File: src/rtl/uart_tx_core.sv
// uart_tx_core
//   UART transmitter. A word handed in on p_data is sent on tx_out as one
//   frame: a start bit (0), then dataWidth data bits LSB first, then an
//   optional parity bit, then a stop bit (1). Every bit lasts P clk cycles,
//   where P = prescale, and prescale == 0 means 64.
//
// Ports
//   clk         system clock, rising edge
//   rst         asynchronous, active-high reset
//   p_data      word to transmit
//   data_valid  transmit request; taken in IDLE or in the last stop cycle
//   par_en      1: append a parity bit
//   par_type    0: even parity, 1: odd parity
//   prescale    clk cycles per bit (0 -> 64)
//   tx_out      serial line, idle high (registered)
//   busy        a frame is on the line (registered)
//   frame_done  one-cycle pulse in the cycle after a stop bit ends
module uart_tx_core #(
  parameter int dataWidth = 8
) (
  input  logic                 clk,
  input  logic                 rst,
  input  logic [dataWidth-1:0] p_data,
  input  logic                 data_valid,
  input  logic                 par_en,
  input  logic                 par_type,
  input  logic [5:0]           prescale,
  output logic                 tx_out,
  output logic                 busy,
  output logic                 frame_done
);

  localparam int CW = (dataWidth > 1) ? $clog2(dataWidth) : 1;

  typedef enum logic [2:0] {IDLE, START, DATA, PARITY, STOP} state_t;

  state_t               state_reg, state_next;
  logic [5:0]           presc_cnt_reg, presc_cnt_next;
  logic [5:0]           period_m1_reg, period_m1_next;
  logic [CW-1:0]        bit_cnt_reg, bit_cnt_next;
  logic [dataWidth-1:0] shift_reg, shift_next;
  logic                 par_en_reg, par_en_next;
  logic                 par_bit_reg, par_bit_next;
  logic                 tx_out_reg, tx_out_next;
  logic                 busy_reg, busy_next;
  logic                 frame_done_reg, frame_done_next;

  logic                 end_bit;
  logic                 accept;
  logic [dataWidth-1:0] shifted;
  logic [dataWidth:0]   par_chain;

  // Running XOR over the incoming word; the result is captured at accept
  // so the parity bit always belongs to the latched word.
  assign par_chain[0] = 1'b0;
  for (genvar gi = 0; gi < dataWidth; gi++) begin : g_par
    assign par_chain[gi+1] = par_chain[gi] ^ p_data[gi];
  end

  // period_m1 holds P-1; prescale 0 wraps to 63, giving P = 64 for free.
  assign end_bit = (presc_cnt_reg == period_m1_reg);
  assign shifted = shift_reg >> 1;
  // Accepting in the final stop cycle lets the next start bit follow the
  // stop bit with no idle gap.
  assign accept  = data_valid &&
                   ((state_reg == IDLE) || ((state_reg == STOP) && end_bit));

  always_comb begin
    state_next      = state_reg;
    presc_cnt_next  = presc_cnt_reg;
    period_m1_next  = period_m1_reg;
    bit_cnt_next    = bit_cnt_reg;
    shift_next      = shift_reg;
    par_en_next     = par_en_reg;
    par_bit_next    = par_bit_reg;
    tx_out_next     = tx_out_reg;
    busy_next       = busy_reg;
    frame_done_next = 1'b0;

    if (state_reg != IDLE) begin
      presc_cnt_next = end_bit ? 6'd0 : presc_cnt_reg + 6'd1;
    end

    case (state_reg)
      IDLE: begin
        tx_out_next = 1'b1;
        busy_next   = 1'b0;
      end
      START: begin
        if (end_bit) begin
          state_next  = DATA;
          tx_out_next = shift_reg[0];
        end
      end
      DATA: begin
        if (end_bit) begin
          if (bit_cnt_reg == CW'(dataWidth - 1)) begin
            if (par_en_reg) begin
              state_next  = PARITY;
              tx_out_next = par_bit_reg;
            end else begin
              state_next  = STOP;
              tx_out_next = 1'b1;
            end
          end else begin
            bit_cnt_next = bit_cnt_reg + 1'b1;
            shift_next   = shifted;
            tx_out_next  = shifted[0];
          end
        end
      end
      PARITY: begin
        if (end_bit) begin
          state_next  = STOP;
          tx_out_next = 1'b1;
        end
      end
      STOP: begin
        if (end_bit) begin
          state_next      = IDLE;
          tx_out_next     = 1'b1;
          busy_next       = 1'b0;
          frame_done_next = 1'b1;
        end
      end
      default: begin
        state_next  = IDLE;
        tx_out_next = 1'b1;
        busy_next   = 1'b0;
      end
    endcase

    // A new frame overrides whatever the current state decided.
    if (accept) begin
      state_next     = START;
      presc_cnt_next = 6'd0;
      period_m1_next = prescale - 6'd1;
      bit_cnt_next   = '0;
      shift_next     = p_data;
      par_en_next    = par_en;
      par_bit_next   = par_chain[dataWidth] ^ par_type;
      tx_out_next    = 1'b0;
      busy_next      = 1'b1;
    end
  end

  always_ff @(posedge clk or posedge rst) begin
    if (rst) begin
      state_reg      <= IDLE;
      presc_cnt_reg  <= 6'd0;
      period_m1_reg  <= 6'd0;
      bit_cnt_reg    <= '0;
      shift_reg      <= '0;
      par_en_reg     <= 1'b0;
      par_bit_reg    <= 1'b0;
      tx_out_reg     <= 1'b1;
      busy_reg       <= 1'b0;
      frame_done_reg <= 1'b0;
    end else begin
      state_reg      <= state_next;
      presc_cnt_reg  <= presc_cnt_next;
      period_m1_reg  <= period_m1_next;
      bit_cnt_reg    <= bit_cnt_next;
      shift_reg      <= shift_next;
      par_en_reg     <= par_en_next;
      par_bit_reg    <= par_bit_next;
      tx_out_reg     <= tx_out_next;
      busy_reg       <= busy_next;
      frame_done_reg <= frame_done_next;
    end
  end

  assign tx_out     = tx_out_reg;
  assign busy       = busy_reg;
  assign frame_done = frame_done_reg;

endmodule

File: config.mk
export PLATFORM = asap7
export DESIGN_NAME = uart_tx_core
export DESIGN_NICKNAME = d
export VERILOG_FILES = /design/src/rtl/uart_tx_core.sv
export SDC_FILE = /design/constraint.sdc
export NUM_CORES = 1
export LEC_CHECK = 0
export ABC_AREA = 1
export BUFFER_PORTS_ARGS = -buffer_cell BUFx2_ASAP7_75t_R
export CELL_PAD_IN_SITES_DETAIL_PLACEMENT = 0
export CELL_PAD_IN_SITES_GLOBAL_PLACEMENT = 1
export CORE_UTILIZATION = 52
export CORNER = BC
export CTS_CLUSTER_SIZE = 28
export DETAILED_ROUTE_END_ITERATION = 8
export MAX_ROUTING_LAYER = M5
export PLACE_DENSITY = 0.95
export SLEW_MARGIN = 15
export SYNTH_ARGS = -nofsm -noshare
export SYNTH_HDL_FRONTEND = slang
export SYNTH_SLANG_ARGS = --single-unit
File: constraint.sdc
# times in ps, capacitances in fF
create_clock -name clk -period 540 [get_ports clk]
set_clock_uncertainty 15 [all_clocks]
set_input_delay 81 -clock clk [delete_from_list [all_inputs] [get_ports clk]]
set_output_delay 81 -clock clk [all_outputs]
set_load 5 [all_outputs]
# [After elaboration in Yosys (flattened, before gate mapping)]
# Cells that the tools add are included.
[word_totals] regBits=31 latch_bits=0 ramBits=0 rom_bits=0 input_bits=19 output_inout_bits=3 word_cells=81 mem_count=0
[op_classes] addsub=3 multipliers=0 div=0 order_cmp=0 eq_ne=15 shifts=0 mux=31 n_bitwise=8 reduce_logical=14
[op_table] operator="two-way mux 3 bit" n=11
[op_table] operator="two-way mux 8 bit" n=4
[op_table] operator="two-way mux 6 bit" n=3
[op_table] operator="inequality test 3 bit (second input constant)" n=5
[op_table] operator="one-hot mux 3 bit (5 select lines)" n=1
[op_table] operator="two-way mux 1 bit" n=10
[op_table] operator="XOR 1 bit" n=8
[op_table] operator="adder 6 x 1 -> 6 bit (second input constant)" n=1
[op_table] operator="equality test 3 x 2 -> 1 bit (second input constant)" n=2
[op_table] operator="equality test 3 bit (second input constant)" n=2
[op_table] operator="equality test 6 bit" n=1
[op_table] operator="AND reduction 3 bit" n=2
[op_table] operator="AND reduction 6 bit" n=1
[op_table] operator="nonzero test 2 bit" n=3
[op_table] operator="subtractor 6 x 1 -> 6 bit (second input constant)" n=1
[op_table] operator="inequality test 2 bit (second input constant)" n=2
[op_table] operator="adder 3 x 1 -> 3 bit (second input constant)" n=1
[op_table] operator="equality test 3 x 1 -> 1 bit (second input constant)" n=1
[op_table] operator="zero test 3 bit" n=1
[op_table] operator="inequality test 3 x 1 -> 1 bit (second input constant)" n=1
[op_table] operator="one-hot mux 1 bit (3 select lines)" n=1
[op_table] operator="nonzero test 3 bit" n=1
[op_table] operator="OR reduction 3 bit" n=1
[op_table] operator="logical AND 1 bit" n=2
[op_table] operator="5 further kinds" n=5

# [Longest topological paths before layout]
# Gate-level depths: netlist of the first run.
[depth] word_depth=8 depth_mapped=9 ltp_nobuf=8

# [Worst setup path before layout of the first run]
# Ideal clock, no wire load.
[synth_timing] path_kind="input port to flip-flop" startpoint="input port data_valid" endpoint="register presc_cnt_reg[3]" setup_time_ps=15.0 arrival_ps=203.8 required_time_ps=510.0 setup_slack_ps=306.1 stages=8 n_path_buf=1 path_cell_list="BUFx3 INVx2 NAND2x1 NAND2x1 NOR2x1 AO21x1 NAND2x1 NOR2x1"
[synth_between] elab_chain_len=2 elab_cells_between_ends=3 classes_between="1 x mux; 2 x reduce/logical"
[synth_rtl] item="start, declared" line_no="24" rtl="input logic data_valid,"
[synth_rtl] item="logical AND 1 bit *" line_no="65" rtl="assign accept = data_valid &&"
[synth_rtl] item="two-way mux 6 bit / nonzero test 2 bit (equally long branches)"
[synth_rtl] item="end signal, assigned" line_no="161" rtl="presc_cnt_reg <= presc_cnt_next;"
[synth_rtl] item="end, declared" line_no="38" rtl="logic [5:0] presc_cnt_reg, presc_cnt_next;"
# Mark *: on every way between the ends. The rest lies on a longest branch, timed or not.
# A chain may end at the register's enable or synchronous reset.

# [Final worst setup path of the first run]
[layout_timing] startpoint="register presc_cnt_reg[1]" endpoint="register shift_reg[5]"
[layout_between] elab_chain_len=6 elab_cells_between_ends=9 classes_between="2 x eq/ne; 1 x mux; 6 x reduce/logical"
[layout_rtl] item="equality test 6 bit *" line_no="61" rtl="assign end_bit = (presc_cnt_reg == period_m1_reg);"
[layout_rtl] item="logical AND 1 bit" line_no="66" rtl="((state_reg == IDLE) || ((state_reg == STOP) && end_bit));"
[layout_rtl] item="logical OR 1 bit" line_no="66"
[layout_rtl] item="logical AND 1 bit" line_no="65"
[layout_rtl] item="inequality test 2 bit (no source line) / nonzero test 2 bit (equally long branches)"
[layout_rtl] item="AND reduction 3 bit (no source line)"
[layout_rtl] item="end signal, assigned" line_no="164" rtl="shift_reg <= shift_next;"
[layout_rtl] item="end, declared" line_no="41" rtl="logic [dataWidth-1:0] shift_reg, shift_next;"
# Marks and branches as above.

==> results of run 1 <==
## worst paths after layout
check	slack [ps]	to
worst max-delay path	264	shift_reg[5]
worst min-delay path	25	tx_out
worst max register to register	264	shift_reg[5]
worst min register to register	25	tx_out
max in group asynchronous	373	tx_out
min in group asynchronous	74	frame_done
## through the flow
stage	std cells	setup slack [ps]	cell area (sq um)	power, uW	hold WS, ps
final	345	264	37.6	531	24.5
after global placement	337	268	36.9	473	24.2
after global routing	345	255	37.6	551	26.1
after detailed placement	337	266	36.9	475	24.4
after CTS	345	264	37.6	534	24.8
after floorplan	264	306	34.5	460	22.9
## power groups by stage
stage	Combinational [uW]	Clock [uW]	Sequential, uW
after floorplan	301	0	158
after global placement	310	0	162
after detailed placement	312	0	163
after CTS	314	59.7	161
after global routing	326	62.4	163
final	312	58.6	160
## worst register-to-register path: cells and delay by family (launching register included)
kind / cells / stage delay (ps)
AOI/OAI and AO/OA: 2 / 102
DFF: 1 / 60
and+or+nand+nor: 4 / 52
xor gates and xnor gates: 1 / 34
## Yosys cell counts (2+ instances only)
master | number | area [sq um]
NAND2x1 | 39 | 3.41
XNOR2x2 | 3 | 0.481
NOR2x1 | 18 | 1.57
AOI21x1 | 4 | 0.467
BUFx6f | 2 | 0.292
NAND2x2 | 4 | 0.583
NAND3x1 | 15 | 2.41
INVx1 | 32 | 1.40
AND3x1 | 4 | 0.350
AO21x1 | 12 | 1.05
AND4x1 | 2 | 0.204
BUFx3 | 2 | 0.175
AND2x2 | 2 | 0.175
INVx2 | 3 | 0.175
OAI21x1 | 23 | 2.68
DFFASRHQNx1 | 31 | 11.8
XNOR2x1 | 6 | 1.05
XOR2x2 | 21 | 3.37
## kinds of logic (layout without fill, tap and decap cells)
kind of cell,Yosys count,count (layout),synth area share
AO/OA/AOI/OAI,42,42,0.138
buffers and inverters,41,64,0.0716
XOR/XNOR,30,30,0.148
flip-flops,31,31,0.354
AND/OR/NAND/NOR,89,89,0.287
other,1,31,0.00132
## routing by layer
metal | up-vias | GRT usage
M2 | 1049 | 0.142
M6 | 0 | -
M7 | - | -
M3 | 63 | 0.135
M1 | 792 | -
M4 | 16 | 0.0189
M5 | 0 | 0.0244
## layout make-up
type	count	area, sq um
tie cells	31	1.36
repair buffers	21	1.53
fillers	345	24.5
inverters	35	1.57
well taps	58	1.69
clock buffers	8	0.744
flip-flops and latches	31	11.8
multi-input cells	161	19.0
==> flow_summary.ini, run 1 <==
[setup_path]
reg2reg_depth = 7
critPathBufInv = 0
critPathMaxFanout = 17
worstSetupStartpointType = register
r2r-start = presc_cnt_reg[1]
critPathLaunch = presc_cnt_reg[1]
cpPeakStageDelay_ps = 60
crit_cells = 7
path_delay_family = compound AO/OA/AOI/OAI gates
slowest_stage = DFFASRHQNx1
worstPathCellList = XOR2x2 > NOR2x1 > NAND3x1 > AOI21x1 > AOI21x1 > NAND2x1 > NAND2x1
required_ps = 548
cp_data_arrival_time_ps = 284
critPathKind = reg2reg
critPathCaptureType = register

[detailed_routing]
postRouteAntennaNets = 0
dr.pass1.iters = 3
wl_per_cell_um = 1.39
wl_m2_um = 185
drc = 0
dr.max_layer_used = M5
dr_wl_m4_um = 27
vias = 1920
drtIter0Drc = 26
m3_length_um = 250
routed_wl_um = 480
via_per_inst = 5.57

[global_routing]
grt_pass1_wl_um = 840
grt_pass1_vias = 1917
gr-total-overflow = 0
grt_max_degree = 32
grt_use_total = 0.0856

[cts]
cts_max_level = 2
cts_tree = built
holdBufCountCts = 0
cts_inserted_buffers = 5
postCtsSetupBuffers = 0
ctsRootBufferMaster = BUFx2
clock_path_buffers = 2
cts_resized = 0
clk_latency_ps = 37
cts.reportedPaths.clkPinSlew_ps = 22
cts_sinks = 31

[timing]
hold_viol = 0
setup_violations = 0
rsz0062_at_grt = false
finalSetupTns_ps = 0
maxSlewHeadroom = 0.409
fin_crit_ps = 276
fmax_mhz = 3630
fin_crit_sh = 0.510
slew_violations = 0
worstMarginPinSlew_ps = 189

[final_layout]
area_growth_pct = 13.5
drive_gt1_frac = 0.233
antennaDiodeCount = 0
most-common-layout-cells = 39 x NAND2x1, 32 x INVx1, 31 x DFFASRHQNx1, 31 x TIEHIx1, 28 x BUFx2
final_nets = 305
largest_reg_flops = 8
final_common_cell = NAND2x1
final_util = 0.606

[logic_synthesis]
synth-seq-area-share = 0.354
postSynthAreaPerCell_sq_um = 0.142
ys.flop_type = DFFASRHQNx1
synthArstFlopShare = 1.00
yosysWarningCount = 1
netlist_area_sq_um = 33.2
ys_ff_latch = 31
synth_cells = 234
ys_types = 29

[placed_design]
hpwl_um = 381
routabilityCongestion = 0.600
portBuffers = 21

[pwr]
power_density_nw_per_um2 = 14100
intPower_uw = 283
swShare = 0.467
p_seq_frac = 0.301
p_switching_uw = 248
leakage_uw = 0.0191
p_clk_frac = 0.110
irDropWorstVdd_v = 0.00325
p_comb_frac = 0.588

[floorplan]
dieArea_sq_um = 99.7
start_util = 0.534
num_rows = 29
ioPinCount = 22
die_w_um = 9.99
core_sq_um = 62.2
fp.dieH_um = 9.99

[flow_run]
cap_violations = 0

[run_status]
status = complete, no violations

[worst_hold_path]
hold_class = reg2reg
hold_start = tx_out
holdPathStages = 1
Note: power is estimated with default switching activity, not from simulation.
==> inputs of run 2 (changes only) <==
--- a/config.mk
+++ b/config.mk
@@ -9,12 +9,12 @@
 export BUFFER_PORTS_ARGS = -buffer_cell BUFx2_ASAP7_75t_R
 export CELL_PAD_IN_SITES_DETAIL_PLACEMENT = 0
 export CELL_PAD_IN_SITES_GLOBAL_PLACEMENT = 1
-export CORE_UTILIZATION = 52
+export CORE_UTILIZATION = 44
 export CORNER = BC
 export CTS_CLUSTER_SIZE = 28
 export DETAILED_ROUTE_END_ITERATION = 8
 export MAX_ROUTING_LAYER = M5
-export PLACE_DENSITY = 0.95
+export PLACE_DENSITY = 0.87
 export SLEW_MARGIN = 15
 export SYNTH_ARGS = -nofsm -noshare
 export SYNTH_HDL_FRONTEND = slang
==> constraint.sdc (replaced) <==
# times in ps, capacitances in fF
create_clock -name clk -period 240 [get_ports clk]
set_clock_uncertainty 15 [all_clocks]
set_input_delay 36 -clock clk [delete_from_list [all_inputs] [get_ports clk]]
set_output_delay 36 -clock clk [all_outputs]
set_load 5 [all_outputs]
==> run 2 against run 1 <==
  * Power rose by 120%
  * Cell count rose by 3.5%
  * Sequential share of layout area fell by 0.52 points
  * Via count rose by 6.3%
  * Utilization fell by 7.6 points
  * Worst hold slack got worse by 24 ps
  * Wire length rose by 9.4%
  * Critical path type unchanged
  * Highest routed layer unchanged
==> flow_summary.ini, run 2 (synthesis results as in run 1) <==
[run_status]
status = complete, no violations

[floorplan]
start_util = 0.459
dieArea_sq_um = 114
fp.dieH_um = 10.7
die_w_um = 10.7
core_sq_um = 72.3
num_rows = 31
ioPinCount = 22

[flow_run]
cap_violations = 0

[cts]
cts_max_level = 2
cts_tree = built
cts_inserted_buffers = 5
postCtsSetupBuffers = 0
cts_sinks = 31
cts_resized = 0
ctsRootBufferMaster = BUFx2
clk_latency_ps = 36
holdBufCountCts = 3
cts.reportedPaths.clkPinSlew_ps = 19
clock_path_buffers = 2

[global_routing]
gr-total-overflow = 0
grt_use_total = 0.0800
grt_pass1_vias = 1934
grt_pass1_wl_um = 881
grt_max_degree = 20

[pwr]
leakage_uw = 0.0195
total_power_uw = 1190
irDropWorstVdd_v = 0.00608
power_density_nw_per_um2 = 31000

[detailed_routing]
postRouteAntennaNets = 0
routed_wl_um = 525
wl_per_cell_um = 1.47
dr.pass1.iters = 3
vias = 2040
via_per_inst = 5.71
drtIter0Drc = 20
drc = 0

[final_layout]
drive_gt1_frac = 0.254
fillers = 395
most-common-layout-cells = 39 x NAND2x1, 32 x INVx1, 31 x DFFASRHQNx1, 31 x TIEHIx1, 30 x BUFx2
final_common_cell = NAND2x1
largest_reg_flops = 8
final_nets = 315
antennaDiodeCount = 0
area_growth_pct = 15.4

[timing]
hold_viol = 0
rsz0062_at_grt = false
fin_crit_sh = 0.951
maxSlewHeadroom = 0.733
slew_violations = 0
fmax_mhz = 4380
setup_violations = 0
fin_crit_ps = 228
timing.hold.ws_ps = 0.379
finalSetupTns_ps = 0
worstMarginPinSlew_ps = 85.6

[setup_path]
worstSetupStartpointType = register
critPathLaunch = state_reg[1]
slowest_stage = DFFASRHQNx1
critPathMaxFanout = 9
critPathKind = reg2reg
cp_data_arrival_time_ps = 237
cpPeakStageDelay_ps = 59
required_ps = 249
r2r-start = state_reg[1]
critPathCaptureType = register
worstPathCellList = INVx2 > AND3x2 > AND2x4 > NAND2x2 > INVx2 > AOI21x1 > NAND2x1 > NAND2x1

[placed_design]
routabilityCongestion = 0.587
hpwl_um = 424
portBuffers = 21

[worst_hold_path]
hold_class = in2async
run 2: changes by cell type in the layout (fill, tap and decap cells not counted), sizes merged:
| cell | before | now |
|---|---|---|
| BUF | 29 | 37 |
run 2: through the flow:
step | std cells | utilization | cell area [sq um] | worst slack, ps
after floorplan | 264 | - | 34.5 | 20.4
after global placement | 348 | 0.520 | 37.6 | 17.2
after detailed placement | 348 | 0.520 | 37.6 | 16.1
after CTS | 357 | 0.529 | 38.3 | 13.2
after global routing | 357 | 0.529 | 38.3 | 2.25
final | 357 | 0.529 | 38.3 | 11.8
run 2: metal layers:
| layer | GRT usage | up-vias | routed length (um) |
|---|---|---|---|
| M1 | - | 811 | - |
| M2 | 0.147 | 1138 | 221 |
| M3 | 0.118 | 78 | 255 |
| M4 | 0.0184 | 13 | 33 |
| M5 | 0.0173 | 0 | 15 |
| M6 | - | 0 | 0 |
| M7 | - | - | 0 |
run 2: power by group:
group          internal [uW]  switching, uW  total [uW]
Clock                   33.4           59.8        93.3
Sequential               285           74.7         360
Combinational            304            428         732
Total                    623            563        1190
run 2: final timing paths:
check | to | slack [ps] | depth (start not counted)
max reg2reg | shift_reg[3] | 12 | 8
min in group clk | period_m1_reg[0] | 4 | 3
max | shift_reg[3] | 12 | 8
max in group asynchronous | bit_cnt_reg[1] | 149 | 3
min | period_m1_reg[3] | 0.4 | 2
min reg2reg | tx_out | 24 | 1
run 2: layout make-up:
class / instances / area (sq um) / area share
clock buffers: 6 / 0.437 / 0.0114
inverters: 35 / 1.57 / 0.0411
multi-input cells: 161 / 19.0 / 0.496
flip-flops and latches: 31 / 11.8 / 0.307
well taps: 62 / 1.81 / 0.0472
tie cells: 31 / 1.36 / 0.0354
repair buffers: 31 / 2.36 / 0.0617
run 2: critical path, delay by kind of cell, from the launching register on:
family | cells | cell delay, ps
simple gates | 5 | 85
flops | 1 | 59
compound gates | 1 | 32
buf+inv | 2 | 19
==> inputs of run 3 (changes only) <==
--- a/config.mk
+++ b/config.mk
@@ -7,7 +7,7 @@
 export LEC_CHECK = 0
 export ABC_AREA = 1
 export BUFFER_PORTS_ARGS = -buffer_cell BUFx2_ASAP7_75t_R
-export CELL_PAD_IN_SITES_DETAIL_PLACEMENT = 0
+export CELL_PAD_IN_SITES_DETAIL_PLACEMENT = 1
 export CELL_PAD_IN_SITES_GLOBAL_PLACEMENT = 1
 export CORE_UTILIZATION = 44
 export CORNER = BC
==> run 3 against run 2 <==
  * Via count rose by 1.8%
  * Utilization rose by 0.65 points
  * Wire length rose by 14%
  * Power rose by 4.4%
  * Combinational power rose by 1%
  * Global-route usage rose by 1.2 points
  * Sequential share of layout area fell by 0.37 points
  * Sequential power barely moved
  * Sequential cell count did not move
  * Largest power group unchanged
==> flow_summary.ini, run 3 (synthesis results as in run 1) <==
[run_status]
status = complete, no violations

[final_layout]
drive_gt1_frac = 0.264
area_growth_pct = 16.8
most-common-layout-cells = 39 x NAND2x1, 32 x INVx1, 32 x BUFx2
final_cells = 361
antennaDiodeCount = 0
fillers = 508
final_nets = 317
largest_reg_flops = 8
final_common_cell = NAND2x1

[timing]
fin_crit_sh = 0.964
fin_crit_ps = 231
slew_violations = 0
rsz0062_at_grt = false
maxSlewHeadroom = 0.720
fmax_mhz = 4320
hold_viol = 0
worstMarginPinSlew_ps = 89.6
timing.hold.ws_ps = 1.84
setup_violations = 0
finalSetupTns_ps = 0

[detailed_routing]
m3_length_um = 315
wl_m2_um = 234
dr_wl_m4_um = 34
drc = 0
dr.pass1.iters = 5
drtIter0Drc = 43
via_per_inst = 5.75
vias = 2077
wl_per_cell_um = 1.66
postRouteAntennaNets = 0
routed_wl_um = 598

[cts]
cts_max_level = 2
clock_path_buffers = 2
cts_resized = 0
cts_inserted_buffers = 5
cts.reportedPaths.clkPinSlew_ps = 24
cts_tree = built
holdBufCountCts = 5
ctsRootBufferMaster = BUFx2
clk_latency_ps = 39
cts_sinks = 31
postCtsSetupBuffers = 0

[global_routing]
grt_pass1_wl_mm = 1.00
gr-total-overflow = 0
grt_pass1_vias = 2094
grt_max_degree = 20
grtUsagem4 = 0.0224
grt_use_total = 0.0923
gr-usage-m2 = 0.154
busiest_layer = M2
m3_usage = 0.149

[placed_design]
routabilityCongestion = 0.587
hpwl_um = 476
dp.cells = 348
portBuffers = 21

[setup_path]
rrSetupSlack_ps = 9
worstSetupStartpointType = register
critPathMaxFanout = 8
reg2reg_depth = 8
r2r_end = shift_reg[6]
required_ps = 250
critPathKind = reg2reg
r2r-start = presc_cnt_reg[1]
critPathCaptureType = register
cp_data_arrival_time_ps = 241

[floorplan]
start_util = 0.459
dieArea_sq_um = 114
core_sq_um = 72.3
fp.dieH_um = 10.7
ioPinCount = 22
num_rows = 31
die_w_um = 10.7

[worst_hold_path]
min_to = period_m1_reg[5]
holdPathStages = 3
hold_class = in2reg
hold_start = prescale[5]

[pwr]
power_density_nw_per_um2 = 31900
irDropWorstVdd_v = 0.00610
leakage_uw = 0.0199

[flow_run]
cap_violations = 0
-- run 3: cell count changes in the layout (fill, tap and decap cells not counted) --
| cell | previous run | this run |
|---|---|---|
| BUFx12 | 0 | 1 |
| BUFx2 | 30 | 32 |
| INVx4 | 0 | 1 |
-- run 3: layout make-up --
type	instances	area, sq um	share of cell area
multi-input cells	161	19.0	0.490
flip-flops and latches	31	11.8	0.303
repair buffers	33	2.51	0.0647
well taps	62	1.81	0.0467
inverters	35	1.57	0.0406
tie cells	31	1.36	0.0350
clock buffers	7	0.671	0.0173
clock inverters	1	0.0875	0.00226
-- run 3: critical path, cell delays in order (launching register included) --
cell and delay, ps:
DFFASRHQNx1 59, XNOR2x1 25, NAND2x2 14, NOR3x2 19
NAND2x2 15, INVx2 9, AOI21x1 32, NAND2x1 12
NAND2x1 12
-- run 3: worst max-delay path by stage --
| stage | to | slack (ps) | start | cells after the start |
|---|---|---|---|---|
| 5_1_grt | shift_reg[6] | 0.6 | presc_cnt_reg[4] | 8 |
| 4_1_cts | shift_reg[6] | 10 | presc_cnt_reg[1] | 8 |
| 3_3_place_gp | shift_reg[3] | 17 | state_reg[1] | 8 |
| 6_report | shift_reg[6] | 9 | presc_cnt_reg[1] | 8 |
| 2_1_floorplan | state_reg[0] | 20 | presc_cnt_reg[2] | 9 |
| 3_5_place_dp | shift_reg[1] | 14 | presc_cnt_reg[1] | 8 |
-- run 3: through the flow --
step           cell area, sq um  utilization  power, uW  setup slack [ps]
2_1_floorplan              34.5            -       1030              20.4
5_1_grt                    38.8        0.536       1280             0.605
4_1_cts                    38.8        0.536       1240              10.1
3_5_place_dp               37.6        0.520       1110              13.9
6_report                   38.8        0.536       1240              8.67
3_3_place_gp               37.6        0.520       1090              17.2
-- run 3: layer usage --
metal | part of all wire | vias to the layer above
M7 | 0 | -
M4 | 0.057 | 14
M2 | 0.39 | 1171
M3 | 0.53 | 76
M6 | 0 | 0
M1 | - | 816
M5 | 0.023 | 0
-- run 3: where the power goes --
part | leakage, uW | internal, uW | total (uW) | switching, uW
logic | 0.0159 | 305 | 742 | 437
clock network | 0.000554 | 63.9 | 136 | 72.0
registers | 0.00346 | 285 | 360 | 74.9
total | 0.0199 | 653 | 1240 | 584
